**src/rtl/data_path_muxs_pkg.sv**
```systemverilog
// Shared types for the operand-forwarding scoreboard: the forwarding select
// type, the register-file select constant and the in-flight slot record.
package data_path_muxs_pkg;

  // Default register-index width of the datapath.
  localparam int REG_W = 5;

  // Slot rd storage is sized for the widest supported register index so the
  // slot record stays a fixed package type; narrower indices are zero-extended.
  localparam int REG_W_MAX = 8;

  // Select width large enough for the deepest supported scoreboard (6 slots
  // plus the register-file code needs 3 bits).
  localparam int SEL_W = 3;

  typedef logic [SEL_W-1:0] fwd_sel_t;

  // Select code meaning "take the operand from the register file".
  localparam fwd_sel_t FWD_REGFILE = '0;

  // One in-flight result: slot 0 is the youngest (EX), higher slots are older.
  typedef struct packed {
    logic                 valid;
    logic                 wen;
    logic                 load;
    logic [REG_W_MAX-1:0] rd;
  } slot_t;

  // Select code that forwards from slot k.
  function automatic fwd_sel_t slot_sel(input int k);
    return fwd_sel_t'(k + 1);
  endfunction

endpackage

```
**src/rtl/fwd_match.sv**
```systemverilog
// Priority lookup of one source register against the scoreboard slots.
// Optional feature macro: FWD_EX_BYPASS_EN (when defined, a non-load result
// sitting in slot 0 may be forwarded; otherwise any slot-0 match stalls).
module fwd_match
  import data_path_muxs_pkg::*;
#(
  parameter int DEPTH = 3,
  parameter int SRC_W = 5
) (
  input  slot_t [DEPTH-1:0] slots,
  input  logic [SRC_W-1:0]  src,
  input  logic              issue_valid,
  output fwd_sel_t          sel,
  output logic              hazard
);

`ifdef FWD_EX_BYPASS_EN
  localparam bit EX_BYPASS = 1'b1;
`else
  localparam bit EX_BYPASS = 1'b0;
`endif

  logic [REG_W_MAX-1:0] src_ext;
  logic                 found;
  logic                 win_ex;
  logic                 win_load;
  logic                 blocked;
  fwd_sel_t             win_sel;

  assign src_ext = REG_W_MAX'(src);

  // Scan oldest to youngest so the youngest valid writer of src wins; then
  // decide whether that winner can be forwarded or must stall the issue.
  always_comb begin
    found    = 1'b0;
    win_ex   = 1'b0;
    win_load = 1'b0;
    win_sel  = FWD_REGFILE;
    for (int k = DEPTH - 1; k >= 0; k--) begin
      if (slots[k].valid && slots[k].wen && (slots[k].rd == src_ext)) begin
        found    = 1'b1;
        win_ex   = (k == 0);
        win_load = slots[k].load;
        win_sel  = slot_sel(k);
      end
    end
    if (src == '0) begin
      found = 1'b0;
    end
    blocked = found && win_ex && (win_load || !EX_BYPASS);
    sel     = (found && !blocked) ? win_sel : FWD_REGFILE;
    hazard  = issue_valid && blocked;
  end

endmodule

```
**src/rtl/fwd_scoreboard.sv**
```systemverilog
// Operand-forwarding scoreboard: tracks in-flight results, drives the rs/rt
// operand mux selects, refuses issue on unresolvable hazards and counts the
// stalled cycles (saturating).
// Optional feature macro: FWD_EX_BYPASS_EN (enables forwarding of non-load
// results straight out of the EX slot).
module fwd_scoreboard
  import data_path_muxs_pkg::slot_t;
  import data_path_muxs_pkg::fwd_sel_t;
  import data_path_muxs_pkg::REG_W_MAX;
#(
  parameter int DEPTH = 3,
  parameter int REG_W = 5
) (
  input  logic                         CLK,
  input  logic                         nRST,
  input  logic                         issue_valid,
  input  logic                         issue_wen,
  input  logic                         issue_load,
  input  logic [REG_W-1:0]             issue_rd,
  input  logic [REG_W-1:0]             src_rs,
  input  logic [REG_W-1:0]             src_rt,
  input  logic                         freeze,
  input  logic                         flush,
  output logic [$clog2(DEPTH+1)-1:0]   rs_sel,
  output logic [$clog2(DEPTH+1)-1:0]   rt_sel,
  output logic                         hazard_stall,
  output logic [15:0]                  stall_count
);

  localparam int SW = $clog2(DEPTH + 1);

  slot_t [DEPTH-1:0] slots_q;
  slot_t [DEPTH-1:0] slots_d;
  logic [15:0]       stall_cnt_q;
  logic [15:0]       stall_cnt_d;
  fwd_sel_t          rs_full;
  fwd_sel_t          rt_full;
  logic              rs_haz;
  logic              rt_haz;
  logic              unused_sel_bits;

  fwd_match #(
    .DEPTH (DEPTH),
    .SRC_W (REG_W)
  ) u_match_rs (
    .slots       (slots_q),
    .src         (src_rs),
    .issue_valid (issue_valid),
    .sel         (rs_full),
    .hazard      (rs_haz)
  );

  fwd_match #(
    .DEPTH (DEPTH),
    .SRC_W (REG_W)
  ) u_match_rt (
    .slots       (slots_q),
    .src         (src_rt),
    .issue_valid (issue_valid),
    .sel         (rt_full),
    .hazard      (rt_haz)
  );

  // The package select type is sized for the deepest scoreboard; the ports
  // only carry as many bits as this DEPTH needs.
  assign rs_sel          = SW'(rs_full);
  assign rt_sel          = SW'(rt_full);
  assign unused_sel_bits = ^{rs_full, rt_full};

  assign hazard_stall = rs_haz | rt_haz;
  assign stall_count  = stall_cnt_q;

  // Next slot contents and stall count: freeze holds everything, otherwise
  // the pipeline shifts and slot 0 takes either a bubble (flush or hazard)
  // or the issuing instruction; only a real, unflushed stall is counted.
  always_comb begin
    slots_d     = slots_q;
    stall_cnt_d = stall_cnt_q;
    if (!freeze) begin
      for (int k = 1; k < DEPTH; k++) begin
        slots_d[k] = slots_q[k-1];
      end
      if (flush || hazard_stall) begin
        slots_d[0] = '0;
      end else begin
        slots_d[0] = '{valid: issue_valid,
                       wen:   issue_wen,
                       load:  issue_load,
                       rd:    REG_W_MAX'(issue_rd)};
      end
      if (!flush && hazard_stall && (stall_cnt_q != 16'hFFFF)) begin
        stall_cnt_d = stall_cnt_q + 16'd1;
      end
    end
  end

  // Slot and counter registers; reset empties the scoreboard at once, which
  // also discards any bubble that a pending stall would have inserted.
  always_ff @(posedge CLK or negedge nRST) begin
    if (!nRST) begin
      slots_q     <= '0;
      stall_cnt_q <= '0;
    end else begin
      slots_q     <= slots_d;
      stall_cnt_q <= stall_cnt_d;
    end
  end

endmodule

```
**config.mk**
```make
export PLATFORM = asap7
export DESIGN_NAME = fwd_scoreboard
export DESIGN_NICKNAME = d
export VERILOG_FILES = /design/src/rtl/data_path_muxs_pkg.sv /design/src/rtl/fwd_match.sv /design/src/rtl/fwd_scoreboard.sv
export SDC_FILE = /design/constraint.sdc
export NUM_CORES = 1
export LEC_CHECK = 0
export BUFFER_PORTS_ARGS = -buffer_cell BUFx2_ASAP7_75t_R
export CAP_MARGIN = 15
export CORE_MARGIN = 3
export CORE_UTILIZATION = 28
export CORNER = BC
export DETAILED_ROUTE_END_ITERATION = 8
export MAX_ROUTING_LAYER = M5
export SKIP_LAST_GASP = 1
export SLEW_MARGIN = 20
export SYNTH_ARGS = -nofsm -noshare
export SYNTH_HDL_FRONTEND = slang
export SYNTH_HIERARCHICAL = 1
export SYNTH_MINIMUM_KEEP_SIZE = 0
export SYNTH_SLANG_ARGS = --single-unit
export TNS_END_PERCENT = 100
```
**constraint.sdc**
```tcl
# times in ps, capacitances in fF
create_clock -name CLK -period 260 [get_ports CLK]
set_clock_uncertainty 15 [all_clocks]
set_input_delay 52 -clock CLK [delete_from_list [all_inputs] [get_ports CLK]]
set_output_delay 52 -clock CLK [all_outputs]
set_load 10 [all_outputs]
```
==> results.ini, run 1 <==
[setup_path]
reg2reg_depth = 9
cp.arrival_ps = 209
regToRegEndpoint = stall_count[9]$_DFFE_PN0P_
criticalPathCategory = reg2out
ff2ff_setup_slack_ps = 0.9
timing.rr.start = slots_q[1]$_DFFE_PN0N_
path_cells = INVx1 > XNOR2x2 > AND4x1 > AND4x1 > AND3x2 > BUFx6f
critPathMaxFanout = 2
end_kind = output port
crit_path_max_incr_delay_ps = 45
slowest_stage = DFFASRHQNx1
start_kind = register
path_common_cell = AND4x1
critPathRequiredTime_ps = 193

[clocking]
cts_tree = done
cts.sinks = 37
ctsHoldBuffers = 0
clockBufferDepth = 2
cts_inserted_buffers = 5
cts_max_level = 2
clk_latency_ps = 43
clk_pin_slew_ps = 17
clock-root-buffer = BUFx4

[global_route]
grt_overflow = 0
grt_max_degree = 38
grt_util_all_layers_pct = 4.19
grt_pass1_wl_um = 1210
grt_pass1_vias = 2363

[timing]
max_slew_margin_pct = 55.9
whs_ps = 6.48
period_needed_ps = 276
hold_violations = 0
worst_pin_slew_ps = 141
setup_viol = 5
rsz0062_at_grt = yes
fin_crit_sh_pct = 106
fmax_ghz = 3.62
slew_viol_final = 0
finalWorstSetupSlack_ps = -16.3
fin_setup_tns_ps = -70.8

[power_and_ir_drop]
powerDensity_mw_per_mm2 = 10800
max-vdd-ir-drop_uv = 4400
power.leakage_nw = 26.9

[placement]
hpwl_um = 622
placed_cell_area_um2 = 43.0
dp_slack_ps = -9.21
portBuffers = 41
place_congestion = 0.574

[layout]
layout.nets = 383
fillers = 600
final_area_um2 = 45.8
multiInputGateArea_um2 = 18.3
post-route-util_pct = 38.3
area_delta_synth_final_pct = 32.6
drive_above_1_share_pct = 42.8
regArea_um2 = 14.0
antenna_cells = 0

[die]
ios = 43
start_util_pct = 28.9
core_um2 = 120
rows = 40
dieWidth_um = 17.1
die_height_um = 17.1
die_area_um2 = 293

[route]
drc = 0
wl_m4_um = 97
vias = 2407
firstDrtPassIters = 4
via_per_inst = 5.45
drt-m2-wl_um = 321
drt_wl_total_um = 780
dr_wl_m3_um = 317
ant_nets = 0
top_layer = M5
drt_iter0_markers = 60
avgRoutedWirePerCell_um = 1.76

[logic_synthesis]
avgSynthCellArea_um2 = 0.141
synth_area_um2 = 34.5
synthCells = 244
yosys_warnings = 34

[min_path]
hold_path_class = in2async

[status]
status = finished, violations left
violations = negative setup slack

[job]
drv_cap = 0

[placed cells by master, fill, tap and decap left out, types with 3 or more instances in the layout]
cell type and n:
AND2x2 4, AND3x1 3, AND4x1 8, AO32x1 7
AOI21x1 4, BUFx2 36, BUFx3 24, BUFx4 5
BUFx6f 6, DFFASRHQNx1 37, INVx1 29, INVx2 13
NAND2x1 23, NOR2x1 10, NOR3x1 5, OA21x2 21
OR3x1 5, OR4x1 10, OR5x1 4, TIEHIx1 37
TIELOx1 18, XNOR2x1 4, XNOR2x2 25, XOR2x2 8
[per-stage QoR]
stage          total power, W  std cells
2_1_floorplan        0.000285        295
3_3_place_gp         0.000310        425
3_5_place_dp         0.000312        425
4_1_cts              0.000495        440
5_1_grt              0.000513        442
6_report             0.000495        442
[state kept, by name, indices dropped and copies added, names as in the netlist]
signal and count:
slots_q 21, stall_count 16
[repair_timing]
action	in CTS	in global routing
cloned	0	0
resized for setup	24	5
pin swaps	12	12
endpoints found under the setup margin	6	14
setup buffers	8	3
[cell type report]
cell class                      count  area share (%)
Clock buffer                        7            2.13
Clock inverter                      1           0.191
Inverter                           42            4.43
Multi-Input combinational cell    154            40.0
Sequential cell                    37            30.6
Tap cell                           80            5.10
Tie cell                           55            5.26
Timing Repair Buffer               66            12.2
[layer usage]
metal | vias to the layer above | track usage, %
M1 | 970 | -
M4 | 22 | 2.33
M5 | 0 | 1.51
M3 | 96 | 5.24
M6 | 0 | -
M2 | 1319 | 6.93
M7 | - | -
[worst max-delay path by stage]
stage / from / cells after the start / slack, ps / endpoint
after CTS: slots_q[2]$_DFFE_PN0N_ / 7 / -20 / hazard_stall
final: slots_q[25]$_DFFE_PN0N_ / 6 / -16 / rt_sel[0]
after floorplan: slots_q[4]$_DFFE_PN0N_ / 9 / -0.4 / stall_count[11]$_DFFE_PN0P_
after global routing: slots_q[3]$_DFFE_PN0N_ / 7 / -23 / hazard_stall
after global placement: src_rs[4] / 8 / -8 / stall_count[13]$_DFFE_PN0P_
after detailed placement: src_rs[4] / 8 / -9 / stall_count[9]$_DFFE_PN0P_
[worst max-delay path: cells and delay by family (launching register included)]
family	cells	cell delay, ps
flops	1	45
buf+inv	2	31
xor+xnor	1	23
simple gates	3	66
[report_power, final]
| part | internal [W] | total (W) | leakage (nW) | switching [W] |
|---|---|---|---|---|
| registers | 0.000179 | 0.000188 | 4.33 | 0.00000919 |
| logic | 0.0000720 | 0.000129 | 21.6 | 0.0000575 |
| clock network | 0.000100 | 0.000178 | 0.902 | 0.0000777 |
| total | 0.000351 | 0.000495 | 26.9 | 0.000144 |
No activity file was read; power rests on OpenSTA's default activity.
==> run 2, diff against run 1 <==
==> constraint.sdc (replaced) <==
# times in ps, capacitances in fF
create_clock -name CLK -period 260 [get_ports CLK]
set_clock_uncertainty 15 [all_clocks]
set_input_delay 13 -clock CLK [delete_from_list [all_inputs] [get_ports CLK]]
set_output_delay 13 -clock CLK [all_outputs]
set_load 10 [all_outputs]
==> run 2 against run 1 <==
The flow now finishes without violations. Wire length fell by 4.9%. Total power down 9.5%. Combinational power shrank 5%. Register-to-register slack improved by 6 ps. Hold slack lost 1.4 ps.
==> results.ini, run 2 (same netlist as run 1, synthesis figures left out) <==
[die]
start_util_pct = 28.9  ; unchanged
core_um2 = 120  ; unchanged
dieWidth_um = 17.1  ; unchanged
die_area_um2 = 293  ; unchanged
rows = 40  ; unchanged
ios = 43  ; unchanged
die_height_um = 17.1  ; unchanged

[min_path]
hold_path_class = in2reg
hold_depth = 4

[layout]
post-route-util_pct = 37.1  ; -1.2 points
antenna_cells = 0  ; unchanged
final_area_um2 = 44.3  ; -3.1%
layout_common_cells = BUFx2 (65), INVx1 (40), DFFASRHQNx1 (37), TIEHIx1 (37), XNOR2x2 (25)
layout_commonest_cell = BUFx2
largest_reg_flops = 21  ; unchanged
area_delta_synth_final_pct = 28.4
drive_above_1_share_pct = 39.5  ; -3.3 points
fillers = 628  ; +4.7%
largest-register = slots_q
layout.nets = 384  ; +0.26%

[timing]
max_slew_margin_pct = 57.9  ; +2.0 points
slew_viol_final = 0  ; unchanged
setup_viol = 0  ; -5
period_needed_ps = 253  ; -23.2 ps
worst_pin_slew_ps = 135  ; -6.55 ps
hold_violations = 0  ; unchanged
fin_crit_sh_pct = 97.3  ; -8.9 points
fin_setup_tns_ps = 0  ; +70.8 ps
fmax_ghz = 3.95  ; +9.2%
whs_ps = 5.06  ; -1.43 ps
rsz0062_at_grt = yes

[global_route]
grt_max_degree = 38  ; unchanged
grt_pass1_vias = 2234  ; -5.5%
grt_overflow = 0  ; unchanged
grt_util_all_layers_pct = 3.93  ; -0.26 points
grt_pass1_wl_um = 1150  ; -5.0%

[clocking]
cts_tree = done
clk_pin_slew_ps = 16  ; about the same
clockBufferDepth = 2  ; unchanged
clk_latency_ps = 42  ; about the same
clock-root-buffer = BUFx4
cts.sinks = 37  ; unchanged
cts_max_level = 2  ; unchanged
cts_inserted_buffers = 5  ; unchanged

[setup_path]
cp.arrival_ps = 268  ; +59 ps
end_kind = register
reg2reg_depth = 8  ; -1
start_kind = register
critPathRequiredTime_ps = 275  ; +82 ps
critPathMaxFanout = 5  ; +3
criticalPathCategory = reg2reg

[route]
drt_iter0_markers = 83  ; +38%
firstDrtPassIters = 4  ; unchanged
via_per_inst = 5.46  ; +0.29%
drc = 0  ; unchanged
ant_nets = 0  ; unchanged
vias = 2414  ; +0.29%
drt_wl_total_um = 742  ; -4.9%
avgRoutedWirePerCell_um = 1.68  ; -4.9%

[placement]
place_congestion = 0.539  ; -6.0%
hpwl_um = 593  ; -4.7%
placed_cell_area_um2 = 41.7  ; -3.0%
portBuffers = 41  ; unchanged

[job]
drv_cap = 0  ; unchanged

[status]
status = finished, final reports clean

[power_and_ir_drop]
power.leakage_nw = 24.9  ; -7.5%
powerDensity_mw_per_mm2 = 10100  ; -6.6%
max-vdd-ir-drop_uv = 3680  ; -16%

run 2: changes by cell type in the layout (fill, tap and decap cells not counted), sizes merged:
| cell | delta |
|---|---|
| INV | -1 |
| BUF | +1 |
run 2: power breakdown:
part / leakage [nW] / internal [W] / switching (W) / total (W)
Sequential: 4.33 / 0.000179 / 0.00000820 / 0.000187
Combinational: 20.0 / 0.0000683 / 0.0000551 / 0.000123
Clock: 0.576 / 0.0000683 / 0.0000692 / 0.000137
Total: 24.9 / 0.000316 / 0.000132 / 0.000448
run 2: worst paths after layout:
path	start	endpoint	slack, ps
setup / recovery	slots_q[2]$_DFFE_PN0N_	stall_count[13]$_DFFE_PN0P_	7
hold / removal	freeze	slots_q[13]$_DFFE_PN0N_	5
setup reg to reg	slots_q[2]$_DFFE_PN0N_	stall_count[13]$_DFFE_PN0P_	7
hold reg to reg	stall_count[3]$_DFFE_PN0P_	stall_count[3]$_DFFE_PN0P_	29
max in group asynchronous	nRST	stall_count[1]$_DFFE_PN0P_	190
min in group asynchronous	nRST	slots_q[22]$_DFFE_PN0N_	5
run 2: area by class of cell:
cell class              instances  area, µm²  area share (%)
multi-input cells             154       18.0            40.6
clock buffers                   7      0.758            1.71
inverters                      42       1.87            4.21
tie cells                      55       2.41            5.43
flip-flops and latches         37       14.0            31.6
well taps                      80       2.33            5.26
repair buffers                 67       4.93            11.1
run 2: layer usage:
| metal | wire [µm] | track usage, % |
|---|---|---|
| M2 | 316 | 6.93 |
| M3 | 319 | 5.15 |
| M4 | 79 | 1.87 |
| M5 | 27 | 0.955 |
| M6 | 0 | - |
| M7 | 0 | - |
run 2: worst max-delay path, stage by stage, from the launching register on:
cell	delay, ps
DFFASRHQNx1	40
INVx1	15
XOR2x2	21
OR5x1	37
NOR3x1	14
NOR2x2	16
OR4x2	40
NOR3x1	16
XNOR2x2	25
run 2: per-stage QoR:
| step | setup slack, ps | cells | total power [W] |
|---|---|---|---|
| CTS | 1.07 | 441 | 0.000450 |
| floorplan | -0.366 | 295 | 0.000285 |
| global placement | 3.57 | 411 | 0.000305 |
| detailed placement | 0.483 | 411 | 0.000306 |
| finish | 6.89 | 442 | 0.000448 |
| global route | -2.74 | 442 | 0.000465 |
run 2: what timing repair did:
item / in CTS / in global routing
setup buffers: 0 / 0
hold endpoints to repair: 44 / 3
hold buffers: 23 / 1
setup endpoints to repair: 3 / 9
gates resized for setup: 1 / 2
pin swaps: 2 / 1
==> run 3, diff against run 2 <==
- REMOVE_ABC_BUFFERS: unset -> 1
==> run 3 against run 2 <==
The flow now finishes with violations (negative setup slack). Final area grew 2.6%. Hold slack lost 0.20 ps. First-iteration DRC count shrank 13%. Highest routed layer unchanged.
==> results.ini, run 3 (same netlist as run 1, synthesis figures left out) <==
[min_path]
min_from = flush
hold_path_class = in2reg

[setup_path]
cp_top_family = simple AND/OR/NAND/NOR gates
critPathRequiredTime_ps = 273  ; -2 ps
criticalPathCategory = reg2reg
start_kind = register
path_cells = INVx2 > XOR2x1 > OR5x1 > NOR3x1 > NOR2x1 > BUFx3 > OR4x2 > OR3x2 > XNOR2x1
cp.arrival_ps = 275  ; +7 ps
end_kind = register
slowest_stage = DFFASRHQNx1
timing.rr.start = slots_q[4]$_DFFE_PN0N_
crit_path_max_incr_delay_ps = 43  ; +3 ps
startpoint = slots_q[4]$_DFFE_PN0N_
critPathMaxFanout = 5  ; unchanged
crit_buf_inv = 2  ; +1

[layout]
layout.nets = 394  ; +2.6%
layout.cells.non_filler = 453  ; +2.5%
largest_reg_flops = 21  ; unchanged
area_delta_synth_final_pct = 31.7
largest-register = slots_q
regArea_um2 = 14.0  ; unchanged
drive_above_1_share_pct = 41.6  ; +2.1 points
layout_commonest_cell = BUFx2
antenna_cells = 0  ; unchanged
layout_common_cells = BUFx2 (67), INVx1 (38), DFFASRHQNx1 (37), TIEHIx1 (37), XNOR2x2 (25)
fillers = 613  ; -2.4%
multiInputGateArea_um2 = 18.0  ; -0.32%

[route]
drt_iter0_markers = 72  ; -13%
via_per_inst = 5.43  ; -0.57%
ant_nets = 0  ; unchanged
dr_wl_m3_um = 345  ; +8.2%
wl_m4_um = 89  ; +13%
drt-m2-wl_um = 324  ; +2.5%
drt_wl_total_um = 779  ; +5.0%
vias = 2460  ; +1.9%
avgRoutedWirePerCell_um = 1.72  ; +2.4%
drc = 0  ; unchanged
firstDrtPassIters = 4  ; unchanged

[power_and_ir_drop]
power.leakage_nw = 26.1  ; +4.8%
clockPowerShare_pct = 36.3  ; +5.6 points
p_seq_share_pct = 38.2  ; -3.6 points
switchingPower_w = 0.000137  ; +3.2%
powerDensity_mw_per_mm2 = 10800  ; +6.9%
swShare_pct = 27.8  ; -1.7 points
max-vdd-ir-drop_uv = 3590  ; -2.4%
combPwrFrac_pct = 25.5  ; -2.0 points
p_int_w = 0.000355  ; +12%

[status]
status = finished, violations left
violations = negative setup slack

[global_route]
grt_overflow = 0  ; unchanged
grt_max_degree = 38  ; unchanged
grt_pass1_wl_um = 1250  ; +8.6%
grt_pass1_vias = 2429  ; +8.7%
grt_util_all_layers_pct = 4.23  ; +0.30 points

[timing]
whs_ps = 4.86  ; -0.200 ps
max_slew_margin_pct = 59.4  ; +1.5 points
slew_viol_final = 0  ; unchanged
rsz0062_at_grt = yes
fin_crit_sh_pct = 101  ; +3.3 points
finalWorstSetupSlack_ps = -1.70  ; -8.59 ps
period_needed_ps = 262  ; +8.59 ps
fmax_ghz = 3.82  ; -3.3%
fin_setup_tns_ps = -2.34  ; -2.34 ps
setup_viol = 2  ; +2
worst_pin_slew_ps = 130  ; -4.79 ps
hold_violations = 0  ; unchanged

[clocking]
cts.sinks = 37  ; unchanged
clock-root-buffer = BUFx4
clk_latency_ps = 41  ; about the same
cts_max_level = 2  ; unchanged
cts_tree = done
cts_inserted_buffers = 5  ; unchanged
clk_pin_slew_ps = 17  ; about the same
clockBufferDepth = 2  ; unchanged

[die]
ios = 43  ; unchanged
core_um2 = 120  ; unchanged
die_area_um2 = 293  ; unchanged
die_height_um = 17.1  ; unchanged
start_util_pct = 28.9  ; unchanged
dieWidth_um = 17.1  ; unchanged
rows = 40  ; unchanged

[placement]
hpwl_um = 609  ; +2.7%
place_congestion = 0.567  ; +5.2%
portBuffers = 41  ; unchanged
post-place-cells = 415  ; +0.97%

[job]
drv_cap = 0  ; unchanged

==> run 3: changes by cell type in the layout (fill, tap and decap cells not counted) <==
cell / change
BUFx2: +2
INVx2: +2
NOR2x1: +1
BUFx12: +1
INVx1: -2
NOR2x2: -1
BUFx8: +1
BUFx3: +7
==> run 3: cell type report <==
cell class	count	area share, %
tie	55	5.29
tap	80	5.13
multi-input combinational	154	39.5
timing repair buffer	77	12.7
sequential	37	30.8
clock buffer	8	2.40
inverter	42	4.17
==> run 3: path summary, 6_finish.rpt <==
path	slack, ps	endpoint	depth (start not counted)
worst max register to register	-2	stall_count[9]$_DFFE_PN0P_	9
min in group asynchronous	6	slots_q[22]$_DFFE_PN0N_	4
max in group asynchronous	192	stall_count[11]$_DFFE_PN0P_	4
worst min register to register	28	stall_count[3]$_DFFE_PN0P_	1
worst min-delay path	5	stall_count[6]$_DFFE_PN0P_	5
worst max-delay path	-2	stall_count[9]$_DFFE_PN0P_	9
==> run 3: power groups by stage <==
stage	registers, W	logic (W)	clock network [W]
CTS	0.000188	0.000125	0.000181
detailed placement	0.000192	0.000115	0
finish	0.000188	0.000126	0.000179
global route	0.000188	0.000132	0.000188
floorplan	0.000191	0.0000892	0
global placement	0.000192	0.000114	0
==> run 3: routing by layer <==
layer  track usage, %  part of all wire (%)
M7                  -                     0
M6                  -                     0
M5              0.716                   2.4
M4               2.13                    11
M3               5.83                    44
M2               7.27                    42
==> run 3: repair_timing <==
item,in CTS,in global routing
setup buffers,2,1
resized for setup,3,2
pin swaps,3,6
hold buffers,26,1
endpoints found under the setup margin,1,8
hold endpoints to repair,45,2
==> run 3: per-stage QoR <==
step	utilization (%)	power [W]	setup WS [ps]	cell area, µm²
floorplan	-	0.000280	-27.8	36.2
global placement	35.2	0.000306	6.47	42.1
detailed placement	35.2	0.000307	4.90	42.1
CTS	37.9	0.000494	-5.95	45.3
global route	38.0	0.000509	-7.61	45.5
finish	38.0	0.000492	-1.70	45.5
==> run 3: tightest hold or removal path: stages <==
cell and delay (ps):
BUFx2 11, OR2x2 16, OR3x1 14, OR3x1 13, AOI21x1 7
